`src/rtl/gun_hit_seq.sv`:
```
// Light-gun hit sequencer: debounces the trigger, then blacks the screen and
// flashes each enabled target for one frame while counting photodiode light.
// It reports which targets were seen, or reports ambient light if the black
// frames were already lit.
module gun_hit_seq #(
  parameter int NUM_TARGETS     = 2,
  parameter int BLACK_FRAMES    = 1,
  parameter int DEBOUNCE_CYCLES = 16,
  parameter int DETECT_MIN      = 4
) (
  input  logic                   clk,
  input  logic                   reset,
  input  logic                   frame_tick,
  input  logic                   trigger,
  input  logic                   detect,
  input  logic [NUM_TARGETS-1:0] target_en,
  output logic                   blank_screen,
  output logic [NUM_TARGETS-1:0] flash_sel,
  output logic                   busy,
  output logic                   hit_valid,
  output logic [NUM_TARGETS-1:0] hit_mask,
  output logic                   ambient
);

  typedef enum logic [2:0] {IDLE, ARM, BLACK, FLASH, REPORT, HOLDOFF} state_t;

  state_t                 state_reg, state_next;
  logic                   trig_meta_reg, trig_sync_reg, det_meta_reg, det_sync_reg;
  logic                   deb_reg, deb_next, press_reg, press_next;
  logic [15:0]            deb_cnt_reg, deb_cnt_next;
  logic [NUM_TARGETS-1:0] shot_mask_reg, shot_mask_next;
  logic [NUM_TARGETS-1:0] hit_acc_reg, hit_acc_next;
  logic                   amb_acc_reg, amb_acc_next;
  logic [2:0]             idx_reg, idx_next;
  logic [3:0]             frame_cnt_reg, frame_cnt_next;
  logic [15:0]            det_cnt_reg, det_cnt_next, det_sum;
  logic                   det_seen;

  logic                   blank_next, busy_next, hit_valid_next, ambient_next;
  logic [NUM_TARGETS-1:0] flash_sel_next, hit_mask_next;

  logic [NUM_TARGETS-1:0] cur_onehot, idx_onehot_next, above_mask;
  logic                   first_found, nxt_found;
  logic [2:0]             first_idx, nxt_idx;

  // Per-target decode: current target, next-cycle target, and enabled targets above the current one.
  for (genvar gi = 0; gi < NUM_TARGETS; gi++) begin : g_tgt
    assign cur_onehot[gi]      = (idx_reg == 3'(gi));
    assign idx_onehot_next[gi] = (idx_next == 3'(gi));
    assign above_mask[gi]      = shot_mask_reg[gi] & (3'(gi) > idx_reg);
  end

  // Priority search for the lowest enabled target and the next enabled target above the current one.
  always_comb begin
    first_found = 1'b0;
    first_idx   = 3'd0;
    nxt_found   = 1'b0;
    nxt_idx     = 3'd0;
    for (int i = NUM_TARGETS - 1; i >= 0; i--) begin
      if (shot_mask_reg[i]) begin
        first_found = 1'b1;
        first_idx   = 3'(i);
      end
      if (above_mask[i]) begin
        nxt_found = 1'b1;
        nxt_idx   = 3'(i);
      end
    end
  end

  // Trigger debounce: flip only after the synced input has disagreed for DEBOUNCE_CYCLES cycles in a row.
  always_comb begin
    deb_next     = deb_reg;
    deb_cnt_next = 16'd0;
    if (trig_sync_reg != deb_reg) begin
      if (deb_cnt_reg == 16'(DEBOUNCE_CYCLES - 1)) begin
        deb_next = ~deb_reg;
      end else begin
        deb_cnt_next = deb_cnt_reg + 16'd1;
      end
    end
    press_next = deb_next & ~deb_reg;
  end

  // Saturating light count for the current frame, including the current cycle's sample.
  always_comb begin
    det_sum  = (det_cnt_reg == 16'hFFFF) ? det_cnt_reg : det_cnt_reg + {15'd0, det_sync_reg};
    det_seen = (det_sum >= 16'(DETECT_MIN));
  end

  // State register and all datapath registers.
  always_ff @(posedge clk or negedge reset) begin
    if (!reset) begin
      state_reg     <= IDLE;
      trig_meta_reg <= 1'b0;
      trig_sync_reg <= 1'b0;
      det_meta_reg  <= 1'b0;
      det_sync_reg  <= 1'b0;
      deb_reg       <= 1'b0;
      deb_cnt_reg   <= 16'd0;
      press_reg     <= 1'b0;
      shot_mask_reg <= '0;
      hit_acc_reg   <= '0;
      amb_acc_reg   <= 1'b0;
      idx_reg       <= 3'd0;
      frame_cnt_reg <= 4'd0;
      det_cnt_reg   <= 16'd0;
      blank_screen  <= 1'b0;
      flash_sel     <= '0;
      busy          <= 1'b0;
      hit_valid     <= 1'b0;
      hit_mask      <= '0;
      ambient       <= 1'b0;
    end else begin
      state_reg     <= state_next;
      trig_meta_reg <= trigger;
      trig_sync_reg <= trig_meta_reg;
      det_meta_reg  <= detect;
      det_sync_reg  <= det_meta_reg;
      deb_reg       <= deb_next;
      deb_cnt_reg   <= deb_cnt_next;
      press_reg     <= press_next;
      shot_mask_reg <= shot_mask_next;
      hit_acc_reg   <= hit_acc_next;
      amb_acc_reg   <= amb_acc_next;
      idx_reg       <= idx_next;
      frame_cnt_reg <= frame_cnt_next;
      det_cnt_reg   <= det_cnt_next;
      blank_screen  <= blank_next;
      flash_sel     <= flash_sel_next;
      busy          <= busy_next;
      hit_valid     <= hit_valid_next;
      hit_mask      <= hit_mask_next;
      ambient       <= ambient_next;
    end
  end

  // Next-state and accumulator logic; each frame_tick is acted on only by the state already active.
  always_comb begin
    state_next     = state_reg;
    shot_mask_next = shot_mask_reg;
    hit_acc_next   = hit_acc_reg;
    amb_acc_next   = amb_acc_reg;
    idx_next       = idx_reg;
    frame_cnt_next = frame_cnt_reg;
    det_cnt_next   = det_cnt_reg;
    case (state_reg)
      IDLE: begin
        if (press_reg) begin
          shot_mask_next = target_en;
          hit_acc_next   = '0;
          amb_acc_next   = 1'b0;
          state_next     = ARM;
        end
      end
      ARM: begin
        det_cnt_next   = 16'd0;
        frame_cnt_next = 4'd0;
        if (frame_tick) state_next = BLACK;
      end
      BLACK: begin
        det_cnt_next = det_sum;
        if (frame_tick) begin
          if (det_seen) amb_acc_next = 1'b1;
          det_cnt_next   = 16'd0;
          frame_cnt_next = frame_cnt_reg + 4'd1;
          if (frame_cnt_reg == 4'(BLACK_FRAMES - 1)) begin
            if (first_found) begin
              idx_next   = first_idx;
              state_next = FLASH;
            end else begin
              state_next = REPORT;
            end
          end
        end
      end
      FLASH: begin
        det_cnt_next = det_sum;
        if (frame_tick) begin
          if (det_seen) hit_acc_next = hit_acc_reg | cur_onehot;
          det_cnt_next = 16'd0;
          if (nxt_found) idx_next = nxt_idx;
          else           state_next = REPORT;
        end
      end
      REPORT:  state_next = HOLDOFF;
      HOLDOFF: if (!deb_reg) state_next = IDLE;
      default: state_next = IDLE;
    endcase
  end

  // Output values derived from the upcoming state so the registered outputs line up with it.
  always_comb begin
    blank_next     = (state_next == BLACK) || (state_next == FLASH);
    flash_sel_next = (state_next == FLASH) ? idx_onehot_next : '0;
    busy_next      = (state_next != IDLE);
    hit_valid_next = (state_next == REPORT);
    hit_mask_next  = hit_mask;
    ambient_next   = ambient;
    if (state_next == REPORT) begin
      hit_mask_next = amb_acc_next ? '0 : hit_acc_next;
      ambient_next  = amb_acc_next;
    end
  end

endmodule

```
`config.mk`:
```
export PLATFORM = asap7
export DESIGN_NAME = gun_hit_seq
export DESIGN_NICKNAME = d
export VERILOG_FILES = /design/src/rtl/gun_hit_seq.sv
export SDC_FILE = /design/constraint.sdc
export NUM_CORES = 1
export LEC_CHECK = 0
export BUFFER_PORTS_ARGS = -buffer_cell BUFx3_ASAP7_75t_R
export CAP_MARGIN = 20
export CORE_UTILIZATION = 45
export CORNER = BC
export DETAILED_ROUTE_END_ITERATION = 12
export PLACE_DENSITY = 0.7
export SYNTH_ARGS = -nofsm -noshare
export SYNTH_HDL_FRONTEND = slang
export SYNTH_SLANG_ARGS = --single-unit
```
`constraint.sdc`:
```
# times in ps, capacitances in fF
create_clock -name clk -period 305 [get_ports clk]
set_input_delay 0 -clock clk [delete_from_list [all_inputs] [get_ports clk]]
set_output_delay 0 -clock clk [all_outputs]
set_load 0.5 [all_outputs]
```
# --- Yosys cells after proc, flatten, opt, wreduce, memory -nomap -nowiden ---
# Index checks and enable logic that the tools add are counted.
op_classes:
  n_reduce_logical: 11
  addsub: 3
  muxes: 40
  n_lt_le_gt_ge: 2
  n_eq_ne: 14
  n_bitwise: 4
ops:
  columns: ["operator", "count"]
  rows:
  - ["two-way mux 16 bit", 4]
  - ["two-way mux 3 bit", 13]
  - ["case mux 16 bit (2 select lines)", 1]
  - ["case mux 3 bit (6 select lines)", 1]
  - ["adder 16 x 1 -> 16 bit", 1]
  - ["adder 16 x 1 -> 16 bit (second input constant)", 1]
  - ["== test 16 bit (second input constant)", 1]
  - ["== test 16 x 4 -> 1 bit (second input constant)", 1]
  - [">= comparator 16 x 3 -> 1 bit (second input constant)", 1]
  - ["== test 3 x 2 -> 1 bit (second input constant)", 4]
  - ["two-way mux 1 bit", 11]
  - ["two-way mux 2 bit", 5]
  - ["== test 3 x 1 -> 1 bit (second input constant)", 3]
  - ["== test 3 bit (second input constant)", 3]
  - ["zero test 3 bit", 3]
  - ["case mux 4 bit (2 select lines)", 1]
  - ["case mux 3 bit (2 select lines)", 1]
  - ["adder 4 x 1 -> 4 bit (second input constant)", 1]
  - ["zero test 4 bit", 1]
  - ["two-way mux 4 bit", 1]
  - ["case mux 2 bit (2 select lines)", 1]
  - ["AND reduction 2 bit", 2]
  - ["nonzero test 2 bit", 2]
  - ["greater-than comparator 1 x 3 -> 1 bit (first input constant)", 1]
  - ["other kinds (9)", 10]
word_totals:
  elab_cells: 94
  inputBits: 7
  regBits: 61

# --- Logic depth before layout (Yosys ltp) ---
# Gate-level depths: netlist (run 1).
depth:
  ltp_word: 8
  ltp_mapped: 8
  mapped_depth_nobuf: 7

# --- Worst setup path after synthesis (run 1) ---
# OpenSTA, ideal clock, no wires.
synth_path:
  path_type: "reg-to-reg"
  start: "register deb_cnt_reg[0]"
  end: "register deb_cnt_reg[15]"
  slack_ps: 28.7
  n_path_buf: 0
  stages_incl_launch_ff: 8
  t_arrival_ps: 261.7
  t_required_ps: 290.4
  period_less_slack_ps: 276.3
  cell_sequence: "DFFASRHQNx1 -> OR5x1 -> OR4x1 -> OR4x1 -> OR3x1 -> OR3x1 -> XOR2x2 -> AND2x2"
synth_via:
  elab_chain_cells: 3
  word_cells_on_any_way: 4
  cone_classes: "1 x add/sub; 1 x eq/ne; 2 x mux"
synth_rtl:
  columns: ["element", "line_no", "rtl"]
  rows:
  - ["start, declared", "30", "logic [15:0] deb_cnt_reg, deb_cnt_next;"]
  - ["start signal, assigned", "121", "deb_cnt_reg <= deb_cnt_next;"]
  - ["adder 16 x 1 -> 16 bit / == test 16 x 4 -> 1 bit (equally long branches)", "79, 76", null]
  - ["two-way mux 16 bit *", "76", "if (deb_cnt_reg == 16'(DEBOUNCE_CYCLES - 1)) begin"]
  - ["two-way mux 16 bit *", "75", "if (trig_sync_reg != deb_reg) begin"]
  - ["net deb_cnt_next[15]", "30", null]
# Mark *: on every way through the listed nets, which the timed path passes. The rest lies on a longest branch.
# A chain may end at the register's enable or synchronous reset.

# --- Final worst setup path (run 1) ---
layout_path:
  start: "register det_cnt_reg[3]"
  end: "register hit_mask[1]"
layout_via:
  elab_chain_cells: 7
  word_cells_on_any_way: 11
  cone_classes: "1 x add/sub; 1 x order compare; 1 x eq/ne; 8 x mux"
layout_rtl:
  columns: ["element", "line_no", "rtl"]
  rows:
  - ["start, declared", "36", "logic [15:0] det_cnt_reg, det_cnt_next, det_sum;"]
  - ["start signal, assigned", "128", "det_cnt_reg <= det_cnt_next;"]
  - ["adder 16 x 1 -> 16 bit / == test 16 bit (equally long branches)", "87", "det_sum = (det_cnt_reg == 16'hFFFF) ? det_cnt_reg : det_cnt_reg + {15'd0, det_sync_reg};"]
  - ["two-way mux 16 bit *", "87", null]
  - [">= comparator 16 x 3 -> 1 bit *", "88", "det_seen = (det_sum >= 16'(DETECT_MIN));"]
  - ["two-way mux 2 bit / two-way mux 1 bit (equally long branches)", "180, 164", null]
  - ["two-way mux 2 bit / two-way mux 1 bit (equally long branches)", "179, 163", null]
  - ["case mux 2 bit (2 select lines) / case mux 1 bit (2 select lines) (equally long branches)", "147", "case (state_reg)"]
  - ["two-way mux 2 bit *", "201", "hit_mask_next = amb_acc_next ? '0 : hit_acc_next;"]
  - ["end signal, assigned", "133", "hit_mask <= hit_mask_next;"]
  - ["end, declared", "21", "output logic [NUM_TARGETS-1:0] hit_mask,"]
# Mark *: on every way between the ends. The rest lies on a longest branch, timed or not.

==> run metrics, run 1 <==
Die Wd ~12 um; worst reg2reg path depth 7; fill cell count around 530; CTS Sinks 60; Critical Path AT around 320 ps; sequential share of the synthesized area 49.3%; dominant cells by area after synthesis DFFASRHQNx1, AO21x1, AND3x1, NAND2x1, OA21x2; M3 WL 393 um; clock skew a little over 4 ps; Power Dens Cells roughly 13,000 nW/um^2; first-pass GRT wire length 1330 um; WL M4 53 um; number of port buffers 14; crit start category flip-flop; Levels on crit path 7; vias in the first global route 3,038; most used cell, CP OR5x1; Buf+Inv Stages, Crit Path 0; max-slew violations 0; cts hold-fix bufs 23; clock power share 26.2%; Tmin final 287 ps; wl on M2 313 um; HP Class in2reg; status finished, final reports clean; Post-Syn Area 46.1 um^2; Global Route Usage Sum 6.79%; remaining global-route overflow 0; number of H-tree levels 3; syn avg cell area around 0.15 um^2; ys flop type DFFASRHQNx1; worst slew pin tran 201 ps; Die Ht 12.1 um; top cell type by total area after synthesis DFFASRHQNx1; period utilisation layout 94.2%; Max transition margin 37.3%; fin cells around 500; WL final 775 um; synth cell count leaders DFFASRHQNx1, INVx1, AO21x1; Max Cap Viol 0; DR DRC count 0; Die ar. 147 um^2; hold path depth 4; CTS Buf Count 9; Post-CTS Setup Bufs 0; CTS tree built; Vias 3,181; CP delay by family, top simple AND/OR/NAND/NOR gates; LEAKAGE 26.5 nW; setup_tns 0 ps; HPWL after DPL ~550 um; Worst path slowest cell DFFASRHQNx1; Warnings, synthesis 1; layout cell share with drive strength beyond 1 27.4%; most common cell in the netlist DFFASRHQNx1; Pint 0.000406 W; async set-or-reset flop fraction in the synthesized netlist 100%; Worst-path clk slew 26 ps; Worst Path Required about 340 ps; 1st-pass router iterations 3; RSZ-0062 raised after global routing no; nets roughly 430; Ant. Diodes 0; total I/O pin count 15; Final Hold Violating Endpoints 0; Cells after Synth 315; clk buf depth 2; PostCTS Resize Cnt 0; CP endpoint kind flip-flop; post-synthesis register bit count 60; Net Sw Frac 41.2%; Yosys top cell area share roughly 49%; Peak supply drop 3940 uV; Final Wtd Congestion around 0.53; combinational share of power 37.7%; Sequential Power Share 36.1%; post-detailed-route via-to-cell ratio 6.39; row cnt 37; worst-skew pair later-pin latency 46 ps; count of cell types in the netlist 31; fmax approximately 3500 MHz; crit-path cells OR5x1, OR4x2, OR3x1, AO21x1, OR5x1, AOI211x1, AO22x2; final setup violation count 0; CP Max Fanout 5; core box area 100 um^2; CP max stage delay 58 ps; Psw between 0.0002 and 0.0003 W; Crit Path Class reg2reg; DR WL/cell 1.56 um; dpl cells 459; Initial DRC Count a little over 50; Starting Density a little under half; largest net degree at the start of global routing 61; post-route ant nets 0; CTS Root Buffer Type BUFx2; area delta synth->final 19.0%
-- stage by stage --
step                      power, W  utilization, %  hold WS (ps)  instance area [um^2]  worst slack, ps
after global placement    0.000507            51.8         0.276                  51.9             25.8
after floorplan           0.000464               -         -16.9                  48.7             28.7
final                     0.000690            54.7          2.05                  54.9             17.5
after global routing      0.000718            54.7          1.15                  54.9             8.58
after detailed placement  0.000509            51.8         0.281                  51.9             22.0
after CTS                 0.000694            54.7         0.158                  54.9             17.7
-- power by group through the flow --
stage | combinational, W | sequential (W) | clock [W]
after floorplan | 0.000212 | 0.000252 | 0
after global routing | 0.000273 | 0.000251 | 0.000194
after detailed placement | 0.000254 | 0.000255 | 0
final | 0.000260 | 0.000249 | 0.000181
after global placement | 0.000252 | 0.000255 | 0
after CTS | 0.000261 | 0.000249 | 0.000185
-- tightest hold or removal path, stage by stage --
cell    delay, ps
BUFx2          10
BUFx3          16
NOR2x1         15
OA21x2         19
-- metal layers --
layer	part of all wire, %	up-vias	global-route usage [%]
M7	0	-	0
M6	0	0	0
M5	1.9	0	2.20
M4	6.8	18	1.45
M3	51	128	13.8
M2	40	1790	15.8
M1	-	1245	-
-- path summary, 6_finish.rpt --
path,from,to,slack [ps]
worst min-delay path,frame_tick,det_cnt_reg[1]$_DFFE_PN0P_,2
min in group asynchronous,reset,hit_mask[0]$_DFFE_PN0P_,7
max in group asynchronous,reset,trig_sync_reg$_DFF_PN0_,248
worst max register to register,det_cnt_reg[3]$_DFFE_PN0P_,hit_mask[1]$_DFFE_PN0P_,18
worst min register to register,det_meta_reg$_DFF_PN0_,det_sync_reg$_DFF_PN0_,29
worst max-delay path,det_cnt_reg[3]$_DFFE_PN0P_,hit_mask[1]$_DFFE_PN0P_,18
-- cell families after synthesis --
logic type,count (synthesis),synth area share [%]
xor+xnor,9,3.13
simple gates,121,23.8
flops,60,49.3
buf+inv,44,4.74
other cells,1,0.0948
compound gates,80,18.9
-- layout by cell type, fill, tap and decap left out --
| master | instances |
|---|---|
| DFFASRHQNx1 | 60 |
| TIEHIx1 | 60 |
| INVx1 | 35 |
| BUFx2 | 32 |
| AO21x1 | 28 |
| AND3x1 | 22 |
| NAND2x1 | 20 |
| BUFx3 | 20 |
| OR3x1 | 19 |
| NOR2x1 | 17 |
| OA21x2 | 17 |
| OR2x2 | 13 |
| AND2x2 | 9 |
| OR4x1 | 8 |
| OAI21x1 | 8 |
| AND4x1 | 7 |
| XOR2x2 | 6 |
| AOI21x1 | 5 |
| AO32x1 | 5 |
| OAI22x1 | 4 |
| OR5x1 | 3 |
| XNOR2x2 | 3 |
| OA211x2 | 3 |
| INVx3 | 3 |
| INVx5 | 3 |
| AOI211x1 | 2 |
| AND5x1 | 2 |
| AO21x2 | 2 |
| AO22x2 | 2 |
| AO211x2 | 1 |
| AOI22x1 | 1 |
| OR4x2 | 1 |
| AO221x1 | 1 |
| AO22x1 | 1 |
| INVx4 | 1 |
-- final cells by class --
class | instances | area (um^2) | share of cell area [%]
Timing Repair Buffer | 43 | 3.43 | 6.24
Clock inverter | 7 | 0.612 | 1.12
Clock buffer | 9 | 0.656 | 1.20
Tap cell | 74 | 2.16 | 3.93
Tie cell | 60 | 2.62 | 4.78
Sequential cell | 60 | 22.7 | 41.4
Inverter | 35 | 1.53 | 2.79
Multi-Input combinational cell | 210 | 21.1 | 38.5
Note: power is estimated with default switching activity, not from simulation.
==> inputs of run 2 (changes only) <==
--- a/config.mk
+++ b/config.mk
@@ -9,6 +9,7 @@
 export CAP_MARGIN = 20
 export CORE_UTILIZATION = 45
 export CORNER = BC
+export CTS_BUF_LIST = BUFx4_ASAP7_75t_R BUFx8_ASAP7_75t_R BUFx16f_ASAP7_75t_R
 export DETAILED_ROUTE_END_ITERATION = 12
 export PLACE_DENSITY = 0.7
 export SYNTH_ARGS = -nofsm -noshare
==> run 2 against run 1 <==
Against the previous run: sequential power barely moved; combinational power about the same; sequential share of layout area is 0.20 points lower; hold slack better by 1.1 ps; global-route usage down 0.086 points; clock skew shrank 1.3 ps; die area is the same.
==> run metrics, run 2 (synthesis results as in run 1) <==
status finished, final reports clean; clock power share 29.5%; Global Route Usage Sum 6.70%; worst-skew pair later-pin latency 46 ps; Worst Hold Endpoint det_cnt_reg[15]$_DFFE_PN0P_; Max transition margin 37.4%; first-pass GRT wire length 1320 um; DR WL/cell 1.55 um; number of H-tree levels 3; setup ws final 18.5 ps; cts hold-fix bufs 23; Final Hold Violating Endpoints 0; Reg2Reg Setup Slack about 19 ps; RSZ-0062 raised after global routing no; most frequent cells in the layout DFFASRHQNx1, TIEHIx1, INVx1; row cnt 37; worst reg2reg path depth 7; fmax 3490 MHz; Vias 3,203; Crit Path Class reg2reg; wl on M2 314 um; Net Sw Frac 39.6%; core box area 100 um^2; clk buf depth 2; worst slew pin tran 200 ps; CP endpoint kind flip-flop; r2r startpoint det_cnt_reg[3]$_DFFE_PN0P_; CP Max Fanout 5; total I/O pin count 15; Die Ht 12.1 um; Initial DRC Count 54; DP Worst Slack ~22 ps; Die Wd 12.1 um; final setup violation count 0; WL M4 52 um; CTS Sinks 60; layout cell share with drive strength beyond 1 between 20 and 30%; Sequential Power Share 34.5%; post-route ant nets 0; vias in the first global route 3,040; Finished Core Util ~55%; LEAKAGE 26.8 nW; Worst-path clk slew 18 ps; crit start category flip-flop; Pint 0.000437 W; combinational share of power 36.0%; CTS Root Buffer Type BUFx4; Post-CTS Setup Bufs 0; most used cell, CP OR5x1; beginning of the worst hold path frame_tick; Peak supply drop 4390 uV; Max Cap Viol 0; area delta synth->final 19.6%; CTS tree built; crit-path cells OR5x1, OR4x2, OR3x1, AO21x1, OR5x1, AOI211x1, AO22x2; PostCTS Resize Cnt 0; Psw 0.000287 W; Power Dens Cells 13,100 nW/um^2; nets approximately 430; Ant. Diodes 0; Tmin final between 200 and 300 ps; DR DRC count 0; number of port buffers 14; HP Class in2reg; Starting Density 46.0%; fill cell count 520; WL final about 770 um; CTS Buf Count 9; Final Wtd Congestion 0.527; setup_tns 0 ps; Buf+Inv Stages, Crit Path 0; Critical Path AT roughly 320 ps; Worst path slowest cell DFFASRHQNx1; HPWL after DPL ~550 um; M3 WL 392 um; clock skew 2.74 ps; hold path depth 4; max-slew violations 0; 1st-pass router iterations 3; Die ar. 147 um^2; Worst Path Required between 300 and 400 ps; CP max stage delay 56 ps; largest net degree at the start of global routing 61; period utilisation layout 93.9%; remaining global-route overflow 0; CP delay by family, top simple AND/OR/NAND/NOR gates; FF-to-FF End hit_mask[1]$_DFFE_PN0P_; post-detailed-route via-to-cell ratio 6.43
-- run 2: power groups by stage --
stage	Sequential [W]	Combinational (W)	Clock, W
floorplan	0.000252	0.000212	0
global placement	0.000255	0.000252	0
finish	0.000250	0.000260	0.000213
detailed placement	0.000255	0.000254	0
CTS	0.000250	0.000260	0.000216
global route	0.000252	0.000273	0.000224
-- run 2: cell type report --
cell class              count  area (um^2)  area share, %
tie cells                  60         2.62           4.76
clock buffers               9        0.919           1.67
flip-flops and latches     60         22.7           41.2
well taps                  74         2.16           3.91
repair buffers             43         3.43           6.21
clock inverters             7        0.612           1.11
multi-input cells         210         21.1           38.3
inverters                  35         1.53           2.78
-- run 2: how the worst max path moves through the flow --
stage	to	cells after the start	start
global placement	hit_mask[1]$_DFFE_PN0P_	7	det_cnt_reg[3]$_DFFE_PN0P_
global route	hit_mask[1]$_DFFE_PN0P_	7	det_cnt_reg[3]$_DFFE_PN0P_
CTS	hit_mask[1]$_DFFE_PN0P_	7	det_cnt_reg[3]$_DFFE_PN0P_
detailed placement	hit_mask[1]$_DFFE_PN0P_	7	det_cnt_reg[3]$_DFFE_PN0P_
finish	hit_mask[1]$_DFFE_PN0P_	7	det_cnt_reg[3]$_DFFE_PN0P_
floorplan	deb_cnt_reg[15]$_DFF_PN0_	7	deb_cnt_reg[0]$_DFF_PN0_
-- run 2: worst min-delay path, cell delays in order --
cell	delay, ps
BUFx2	10
BUFx3	16
NOR2x1	15
OA21x2	19
-- run 2: metrics by stage --
stage	total power [W]	std cells	hold slack (ps)	area (um^2)
finish	0.000723	498	3.20	55.2
global route	0.000748	498	3.94	55.2
CTS	0.000726	498	2.04	55.2
detailed placement	0.000509	459	0.281	51.9
global placement	0.000507	459	0.276	51.9
floorplan	0.000464	374	-16.9	48.7
-- run 2: routing by layer --
layer	up-vias	part of all wire [%]	GRT usage, %
M7	-	0	0
M2	1814	41	16.0
M6	0	0	0
M1	1245	-	-
M3	125	51	13.5
M5	0	1.8	1.95
M4	19	6.7	1.37
